## src/rtl/fp_div_pkg.sv

```systemverilog
// rtl/fp_div_pkg.sv - shared types, sizes and sign-magnitude helpers for the batch divider
//
// Purpose : default word geometry, sequencer state encoding and sign-magnitude
//           split/pack helpers used by fp_div_batch_seq.
// Contents: FP_Q, FP_N, FP_NUM_CH, ITERS, state_t, sm_mag, sm_sign, sm_pack.
//           The helpers are sized by FP_N, so the top must be built with N == FP_N.

package fp_div_pkg;

  localparam int FP_Q      = 16;
  localparam int FP_N      = 48;
  localparam int FP_NUM_CH = 4;
  // One quotient bit per clock over the full |num| << Q dividend.
  localparam int ITERS     = FP_N - 1 + FP_Q;

  typedef enum logic [2:0] {
    S_IDLE  = 3'd0,
    S_LOAD  = 3'd1,
    S_ITER  = 3'd2,
    S_STORE = 3'd3,
    S_DONE  = 3'd4
  } state_t;

  function automatic logic [FP_N-2:0] sm_mag(input logic [FP_N-1:0] w);
    return w[FP_N-2:0];
  endfunction

  // A word with zero magnitude is treated as +0 whatever its sign bit says.
  function automatic logic sm_sign(input logic [FP_N-1:0] w);
    return w[FP_N-1] & (|w[FP_N-2:0]);
  endfunction

  // Never produces negative zero.
  function automatic logic [FP_N-1:0] sm_pack(input logic s, input logic [FP_N-2:0] m);
    return {s & (|m), m};
  endfunction

endpackage

```

## src/rtl/fp_div_serial_core.sv

```systemverilog
// rtl/fp_div_serial_core.sv - serial restoring divider, one quotient bit per clock
//
// Purpose : divides (dividend_mag << Q) by divisor_mag, MSB first, in N-1+Q cycles.
// Ports   : clk, rst          clock, synchronous active-high reset
//           start             load operands and begin (ignored fields otherwise)
//           dividend_mag      unsigned numerator magnitude, N-1 bits
//           divisor_mag       unsigned denominator magnitude, N-1 bits
//           done              high in the cycle whose rising edge does the last iteration
//           quot              low N-1 quotient bits (valid after done)
//           dbz               divisor was zero
//           ovf               quotient >= 2^(N-1) (not reported when dbz)

module fp_div_serial_core #(
  parameter int Q = 16,
  parameter int N = 48
) (
  input  logic         clk,
  input  logic         rst,
  input  logic         start,
  input  logic [N-2:0] dividend_mag,
  input  logic [N-2:0] divisor_mag,
  output logic         done,
  output logic [N-2:0] quot,
  output logic         dbz,
  output logic         ovf
);

  localparam int QW = N - 1 + Q;
  localparam int CW = $clog2(QW + 1);

  // qr starts as the shifted dividend and has quotient bits shifted in at the
  // bottom, so after QW steps it holds the whole quotient.
  logic [QW-1:0] qr;
  logic [N-2:0]  rem;
  logic [N-2:0]  dvs;
  logic [CW-1:0] cnt;
  logic          running;
  logic          dz;

  logic [N-1:0]  shifted;
  logic [N-1:0]  diff;
  logic          borrow;
  logic          geq;
  logic          unused_diff_msb;

  assign shifted          = {rem, qr[QW-1]};
  assign {borrow, diff}   = {1'b0, shifted} - {2'b0, dvs};
  assign geq              = ~borrow;
  // The partial remainder after a successful subtract is below the divisor,
  // so the top difference bit is always zero.
  assign unused_diff_msb  = diff[N-1];

  assign done = running && (cnt == CW'(1));
  assign quot = qr[N-2:0];
  assign dbz  = dz;
  assign ovf  = ~dz & (|qr[QW-1:N-1]);

  always_ff @(posedge clk) begin
    if (rst) begin
      qr      <= '0;
      rem     <= '0;
      dvs     <= '0;
      cnt     <= '0;
      running <= 1'b0;
      dz      <= 1'b0;
    end else if (start) begin
      qr      <= {dividend_mag, {Q{1'b0}}};
      rem     <= '0;
      dvs     <= divisor_mag;
      dz      <= (divisor_mag == '0);
      cnt     <= CW'(QW);
      running <= 1'b1;
    end else if (running) begin
      qr  <= {qr[QW-2:0], geq};
      rem <= geq ? diff[N-2:0] : shifted[N-2:0];
      cnt <= cnt - CW'(1);
      if (cnt == CW'(1)) running <= 1'b0;
    end
  end

endmodule

```

## src/rtl/fp_div_batch_seq.sv

```systemverilog
// rtl/fp_div_batch_seq.sv - multi-channel sign-magnitude fixed-point divider sequencer
//
// Purpose : latches NUM_CH num/den pairs on start and divides them one channel at a
//           time on a shared serial core; reports quotient, dbz and ovf per channel.
// Ports   : clk, rst          clock, synchronous active-high reset
//           startbatch        start request, honoured only in IDLE or DONE
//           num_in, den_in    NUM_CH packed N-bit sign-magnitude operands
//           ans               NUM_CH packed N-bit quotients
//           dbz, ovf          per-channel divide-by-zero / overflow flags
//           busy              batch in progress
//           donebatch         level, batch finished, cleared by the next accepted start

module fp_div_batch_seq
  import fp_div_pkg::*;
#(
  parameter int Q      = FP_Q,
  parameter int N      = FP_N,
  parameter int NUM_CH = FP_NUM_CH
) (
  input  logic                clk,
  input  logic                rst,
  input  logic                startbatch,
  input  logic [NUM_CH*N-1:0] num_in,
  input  logic [NUM_CH*N-1:0] den_in,
  output logic [NUM_CH*N-1:0] ans,
  output logic [NUM_CH-1:0]   dbz,
  output logic [NUM_CH-1:0]   ovf,
  output logic                busy,
  output logic                donebatch
);

  localparam int CH_W = (NUM_CH > 1) ? $clog2(NUM_CH) : 1;

  state_t              state;
  logic [CH_W-1:0]     ch;
  logic [NUM_CH*N-1:0] num_r;
  logic [NUM_CH*N-1:0] den_r;

  logic [N-1:0] num_cur;
  logic [N-1:0] den_cur;
  logic         core_start;
  logic         core_done;
  logic         core_dbz;
  logic         core_ovf;
  logic [N-2:0] core_quot;

  logic         s_num;
  logic         s_q;
  logic         res_sign;
  logic [N-2:0] res_mag;
  logic [N-1:0] res_word;

  assign num_cur    = num_r[ch*N +: N];
  assign den_cur    = den_r[ch*N +: N];
  assign core_start = (state == S_LOAD);

  fp_div_serial_core #(.Q(Q), .N(N)) u_core (
    .clk          (clk),
    .rst          (rst),
    .start        (core_start),
    .dividend_mag (sm_mag(num_cur)),
    .divisor_mag  (sm_mag(den_cur)),
    .done         (core_done),
    .quot         (core_quot),
    .dbz          (core_dbz),
    .ovf          (core_ovf)
  );

  // Result formatting for the channel being stored. Operands stay latched for
  // the whole batch, so the signs can be taken straight from them here.
  always_comb begin
    s_num    = sm_sign(num_cur);
    s_q      = s_num ^ sm_sign(den_cur);
    res_mag  = core_quot;
    res_sign = s_q;
    if (core_dbz) begin
      res_mag  = '1;
      res_sign = s_num;
    end else if (core_ovf) begin
      res_mag  = '1;
    end
    res_word = sm_pack(res_sign, res_mag);
  end

  always_ff @(posedge clk) begin
    if (rst) begin
      state     <= S_IDLE;
      ch        <= '0;
      num_r     <= '0;
      den_r     <= '0;
      ans       <= '0;
      dbz       <= '0;
      ovf       <= '0;
      busy      <= 1'b0;
      donebatch <= 1'b0;
    end else begin
      case (state)
        S_IDLE, S_DONE: begin
          if (startbatch) begin
            num_r     <= num_in;
            den_r     <= den_in;
            ans       <= '0;
            dbz       <= '0;
            ovf       <= '0;
            donebatch <= 1'b0;
            busy      <= 1'b1;
            ch        <= '0;
            state     <= S_LOAD;
          end
        end
        S_LOAD: state <= S_ITER;
        S_ITER: begin
          if (core_done) state <= S_STORE;
        end
        S_STORE: begin
          ans[ch*N +: N] <= res_word;
          dbz[ch]        <= core_dbz;
          ovf[ch]        <= core_ovf;
          if (ch == CH_W'(NUM_CH - 1)) begin
            busy      <= 1'b0;
            donebatch <= 1'b1;
            state     <= S_DONE;
          end else begin
            ch    <= ch + CH_W'(1);
            state <= S_LOAD;
          end
        end
        default: state <= S_IDLE;
      endcase
    end
  end

endmodule
```

## config.mk

```make
export PLATFORM = asap7
export DESIGN_NAME = fp_div_batch_seq
export DESIGN_NICKNAME = d
export VERILOG_FILES = /design/src/rtl/fp_div_pkg.sv /design/src/rtl/fp_div_serial_core.sv /design/src/rtl/fp_div_batch_seq.sv
export SDC_FILE = /design/constraint.sdc
export NUM_CORES = 2
export LEC_CHECK = 0
export BUFFER_PORTS_ARGS = -buffer_cell BUFx2_ASAP7_75t_R
export CAP_MARGIN = 20
export CORE_UTILIZATION = 59
export CORNER = BC
export CTS_CLUSTER_DIAMETER = 5
export DETAILED_ROUTE_END_ITERATION = 10
export HOLD_SLACK_MARGIN = 8.0
export PLACE_DENSITY = 0.94
export SETUP_SLACK_MARGIN = 30.0
export SKIP_CTS_REPAIR_TIMING = 1
export SYNTH_ARGS = -nofsm -noshare
export SYNTH_HDL_FRONTEND = slang
export SYNTH_SLANG_ARGS = --single-unit
```

## constraint.sdc

```tcl
# times in ps, capacitances in fF
create_clock -name clk -period 345 [get_ports clk]
set_input_delay 34.5 -clock clk [delete_from_list [all_inputs] [get_ports clk]]
set_output_delay 34.5 -clock clk [all_outputs]
set_load 2 [all_outputs]
```

### Yosys cells after proc, flatten, opt, wreduce, memory -nomap -nowiden

Cells that the tools add are included.
Widths: inputs -> output; s select.

| word-level totals | value |
|---|---|
| register bits after elaboration | 756 |
| bits of input ports | 387 |
| output and inout bits | 202 |

| operators by class | value |
|---|---|
| $add $sub $neg | 4 |
| multipliers | 1 |
| $lt $le $gt $ge | 2 |
| equality and inequality tests | 10 |
| shift operators | 4 |
| multiplexer cells | 34 |
| bitwise logic cells | 7 |
| reductions and logical operators | 17 |

Operators with widths:

| operator | count |
|---|---|
| $pmux 192 s2 | 1 |
| $shiftx 192x9->48 | 2 |
| $bwmux 192 | 1 |
| $mux 192 | 1 |
| $shift 48x34->192 const A | 1 |
| $shiftx 48x34->192 | 1 |
| $mux 47 | 3 |
| $reduce_or 47->1 | 3 |
| $mux 63 | 2 |
| $sub 48x47->49 | 1 |
| $logic_not 47->1 | 1 |
| $neg 8->34 | 1 |
| $pmux 4 s2 | 2 |
| $reduce_or 16->1 | 1 |
| $mux 6 | 2 |
| $pmux 3 s4 | 1 |
| $mux 1 | 9 |
| $mux 3 | 3 |
| $bwmux 4 | 2 |
| $ne 2x2->1 const B | 4 |
| $eq 3x2->1 const B | 2 |
| $eq 6x1->1 const B | 1 |
| $reduce_and 2->1 | 3 |
| $reduce_and 3->1 | 2 |
| other kinds (20) | 29 |

### Logic depth before layout (Yosys ltp)

| depth | value |
|---|---|
| word-level depth | 10 |
| gate-level depth with buffers | 15 |

### By module

A second synthesis with hierarchy kept.

| unflattened totals | value |
|---|---|
| cell total of the unflattened synthesis | 4639 |
| area total of the unflattened synthesis | 577.601 µm² |

By module, submodules not included:

| module | instances | cells each | area an instance (µm²) | sequential area each (µm²) |
|---|---|---|---|---|
| fp_div_batch_seq | 1 | 3185 | 402.437 | 172.336 |
| fp_div_serial_core | 1 | 1454 | 175.164 | 48.114 |

### Worst setup path after synthesis

OpenSTA, ideal clock, no wires.

| timing path | value |
|---|---|
| kind | reg2reg |
| start point | reg u_core.dvs[0] |
| end point | reg u_core.rem[34] |
| setup time | 10.1 ps |
| data arrival time | 314.3 ps |
| required time | 334.9 ps |
| setup slack | 20.6 ps |
| stages on the path, launching flop included | 16 |
| buffers on the path | 2 |
| path through | DFFHQNx1 INVx1 AND2x2 FAx1 AO21x1 AO211x2 AND2x2 AO21x2 AO21x2 AO221x2 AOI21x1 BUFx6f BUFx6f AO21x1 AO21x1 OA211x2 |

| on the way | value |
|---|---|
| cells in the longest elaborated chain, start to end | 2 |

Ends and longest elaborated chain:

| item | line | source |
|---|---|---|
| start, declared | fp_div_serial_core.sv:35 | `logic [N-2:0] dvs;` |
| start signal, assigned | fp_div_serial_core.sv:69 | `dvs <= divisor_mag;` |
| $sub 48x47->49 | fp_div_serial_core.sv:47 | `assign {borrow, diff} = {1'b0, shifted} - {2'b0, dvs};` |
| $mux 47 | fp_div_serial_core.sv:75 | `rem <= geq ? diff[N-2:0] : shifted[N-2:0];` |
| end signal, assigned | fp_div_serial_core.sv:75 |  |
| end, declared | fp_div_serial_core.sv:34 | `logic [N-2:0] rem;` |

No other way between the ends.
A chain may end at the register's enable or synchronous reset.

### Worst setup path after layout

| timing path | value |
|---|---|
| start point | reg u_core.dvs[0] |
| end point | reg u_core.rem[8] |

The elaborated chain is that of the path after synthesis.

==> reports/results.md <==
- **proportion of layout cells with a drive suffix above 1** 57.0%
- **Highest Clock Rate** 2.69 GHz
- **dominant cells by area after synthesis** DFFHQNx1_ASAP7_75t_R (39%), OA211x2_ASAP7_75t_R (13%), NAND2x1_ASAP7_75t_R (8.3%)
- **most used standard cell by instance count after synthesis** DFFHQNx1_ASAP7_75t_R
- **time the final worst path needs with I/O delays and setup** 372 ps
- **Post-Route Hold Slack** -15.1 ps
- **pin count of the biggest net entering global routing** 158
- **total cell area at the placement stage** 601 sq um
- **total of fill cells in the finished design** 2,375
- **crit path cell chain** INVx1, AND2x2, FAx1, AO21x1, AO211x2, AND2x4, AO21x2, AO21x2, AO221x2, BUFx6f, AOI21x1, BUFx6f, BUFx12f, OR3x1, AND3x1, OA21x2
- **Leak** 517 nW
- **Routed wire per std cell** 3.51 um
- **violations in the final reports** negative hold slack, max-slew violations, negative setup slack
- **M3 routing resource usage after global routing** 30.4%
- **Yosys warning total** 1
- **Cell Count, Final, Fillers Out** 6,365
- **worst setup slack for register-to-register paths** -27 ps
- **Util after Layout** 77.2%
- **mean post-synth cell area** 0.126 sq um
- **design area** 733 sq um
- **Critical Path Start** u_core.dvs[0]$_SDFFE_PP0P_
- **drt first pass iters** 5
- **PortBufs** 588
- **wirelength, routed** 22,300 um
- **Hold WC Path Type** input port to flip-flop
- **status** finished, violations left
- **count of state elements after synthesis** 756
- **number of clock sinks seen by CTS** 756
- **number of hold-slack violations in the final timing report** 18
- **Overall Power** 18.4 mW
- **setup ws final** -27.2 ps
- **share of the synthesized area in the top cell type** 39.1%
- **share of the yosys chip area belonging to registers** 39.1%
- **biggest fanout along the worst timing path** 7
- **total power per unit cell area** 25,200 nW/um^2
- **transition time of the tightest slew-check pin** 337 ps
- **layout overhead on the synthesized area** 30.0%
- **number of violations of the max-capacitance limit** 0
- **DRC** 0
- **net total in the final layout** 6,391
- **number of vias in the routed layout** 56,500
- **effective utilization at floorplan** 59.4%
- **number of global-route vias before repair** 39,400
- **worst reg2reg endpoint** u_core.rem[8]$_SDFFE_PP0P_
- **CTS tree** built
- **WHS Path Cells** 3
- **cts bufs inserted** 93
- **count of mapped cells out of synthesis** 4,475
- **slowest CP cell** DFFHQNx1_ASAP7_75t_R
- **depth of the worst register-to-register path** 16
- **clock slew at reported path FFs** 13 ps
- **critical setup path kind** flip-flop to flip-flop
- **violation count after the first detailed-route iteration** 2,422
- **Crit. End Element** flip-flop
- **kind of launch point of the worst setup path** flip-flop
- **R2R Path Start** u_core.dvs[0]$_SDFFE_PP0P_
- **global route overflow** 0
- **CORE AREA** 949 sq um
- **M2 track demand over resource** 37.7%
- **tightest slew margin relative to the limit** -5.44%
- **final antenna diode count** 0
- **worst endpoint data arrival time** 442 ps
- **setup skew after layout** 16.3 ps
- **syn nets** 4,863
- **number of core rows** 114
- **proportion of register bits with asynchronous set or reset after synthesis** 0%
- **ports placed on the boundary** 589
- **detailed-placement wirelength estimate** 10,600 um
- **final weighted congestion in routability-driven placement** 0.617
- **data required time at the worst endpoint** 415 ps
- **horizontal die dimension** 32.9 um
- **Avg Vias per Cell** 8.88
- **clock tree buffer depth** 3
- **number of instances in the placed design** 5,096
- **Clock H-tree levels** 3
- **Syn Std Cell Area** 564 sq um
- **cell type with the highest aggregate area in the netlist** DFFHQNx1_ASAP7_75t_R
- **global router's overall resource usage** 15.9%
- **# setup viols final** 45
- **total die area** 1080 sq um
- **maximum vdd ir drop** 12,200 uV
- **commonest cells in the synthesized netlist** DFFHQNx1_ASAP7_75t_R (756), OA211x2_ASAP7_75t_R (650), NAND2x1_ASAP7_75t_R (535)
- **Root Buffer Master** BUFx8_ASAP7_75t_R
- **global-route wire length before repair** 22,000 um
- **number of different library cells in the post-synthesis netlist** 47
- **final slew viol count** 23
- **most instantiated flip-flop cell in the synthesis netlist** DFFHQNx1_ASAP7_75t_R
- **capturing element of the worst setup path** u_core.rem[8]$_SDFFE_PP0P_
- **die span in y** 32.9 um
- **post-route fraction of the period consumed by the critical path** 108%
- **grt peak-use layer** M2
- **Final ANT Viol Nets** 0
- **clock latency on the worst-skew pair** 92 ps
- **maximum cell stage delay along the critical path** 39 ps
- **M4 layer usage reported by global route** 5.97%
- **setup repair after global routing missed its margin** yes
-- worst min path at each step --
stage                                      from                       to  slack, ps
after detailed placement  state[2]$_SDFFE_PP0P_    state[1]$_SDFFE_PP0P_         47
after global placement    state[2]$_SDFFE_PP0P_    state[1]$_SDFFE_PP0P_         46
after CTS                            den_in[87]   den_r[87]$_SDFFE_PP0P_        -41
after global routing                den_in[176]  den_r[176]$_SDFFE_PP0P_        -17
after floorplan           state[2]$_SDFFE_PP0P_    state[1]$_SDFFE_PP0P_         42
final                               den_in[154]  den_r[154]$_SDFFE_PP0P_        -15
-- layout by cell type, fill, tap and decap left out, types with 23 or more instances in the layout --
cell type             instances
INVx1_ASAP7_75t_R           390
BUFx16f_ASAP7_75t_R          84
OR2x2_ASAP7_75t_R           211
AND2x2_ASAP7_75t_R          210
AND4x1_ASAP7_75t_R           25
XNOR2x2_ASAP7_75t_R          69
AO21x1_ASAP7_75t_R          210
DFFHQNx1_ASAP7_75t_R        750
AND3x1_ASAP7_75t_R          108
BUFx3_ASAP7_75t_R            79
NAND2x1_ASAP7_75t_R         532
OR4x1_ASAP7_75t_R            25
BUFx2_ASAP7_75t_R          1650
BUFx6f_ASAP7_75t_R           55
OR3x1_ASAP7_75t_R           198
OA211x2_ASAP7_75t_R         650
XOR2x2_ASAP7_75t_R           24
OA21x2_ASAP7_75t_R          253
OAI21x1_ASAP7_75t_R         109
NOR2x1_ASAP7_75t_R          199
MAJx2_ASAP7_75t_R            23
-- worst max-delay path, delay by kind of cell, from the launching register on --
kind / cells / cell delay, ps
DFF: 1 / 39
buffers and inverters: 4 / 66
AOI/OAI and AO/OA: 7 / 154
adders and majority gates: 1 / 18
and+or+nand+nor: 4 / 67
-- state kept, by name, summed over array words and instances, names as in the netlist --
name,count
u_core.dbz,1
num_r,192
state,3
u_core.rem,47
u_core.running,1
u_core.cnt,6
busy,1
u_core.dvs,47
ovf,4
donebatch,1
ch,2
u_core.qr,63
den_r,192
ans,192
dbz,4
-- where the power goes --
group          switching, mW  internal, mW
sequential             0.650          4.30
clock                   2.00          3.09
combinational           4.10          4.29
total                   6.75          11.7
-- through the flow --
| step | TNS [ps] | setup WS [ps] |
|---|---|---|
| after floorplan | 0 | 23.4 |
| after global placement | 0 | 2.83 |
| after detailed placement | -3.03 | -1.27 |
| after CTS | -64.0 | -15.9 |
| after global routing | -578 | -22.6 |
| final | -710 | -27.2 |
-- area by class of cell --
type / count / area (sq um) / share of cell area (%)
multi-input combinational: 2954 / 299 / 40.8
clock buffer: 116 / 34.9 / 4.76
clock inverter: 55 / 13.1 / 1.78
timing repair buffer: 1801 / 139 / 19.0
inverter: 397 / 17.5 / 2.39
tap: 286 / 8.34 / 1.14
sequential: 756 / 221 / 30.1
-- routing by layer --
layer / vias to the layer above / part of all wire [%] / routed length [um]
M1: 18300 / - / -
M5: 38 / 10 / 2280
M2: 27700 / 24 / 5330
M3: 8555 / 48 / 10700
M6: 11 / 0.081 / 18
M4: 2018 / 18 / 4010
M7: - / 0.099 / 22
-- cells by family (layout without fill, tap and decap cells) --
family	count (synthesis)	in the layout	synth area share, %
buf+inv	766	2369	8.05
fa+ha+maj	24	24	0.571
xor+xnor	98	98	2.80
flops	756	756	39.1
simple gates	1548	1548	24.3
compound gates	1283	1284	25.2
(Power assumes the default switching activity.)
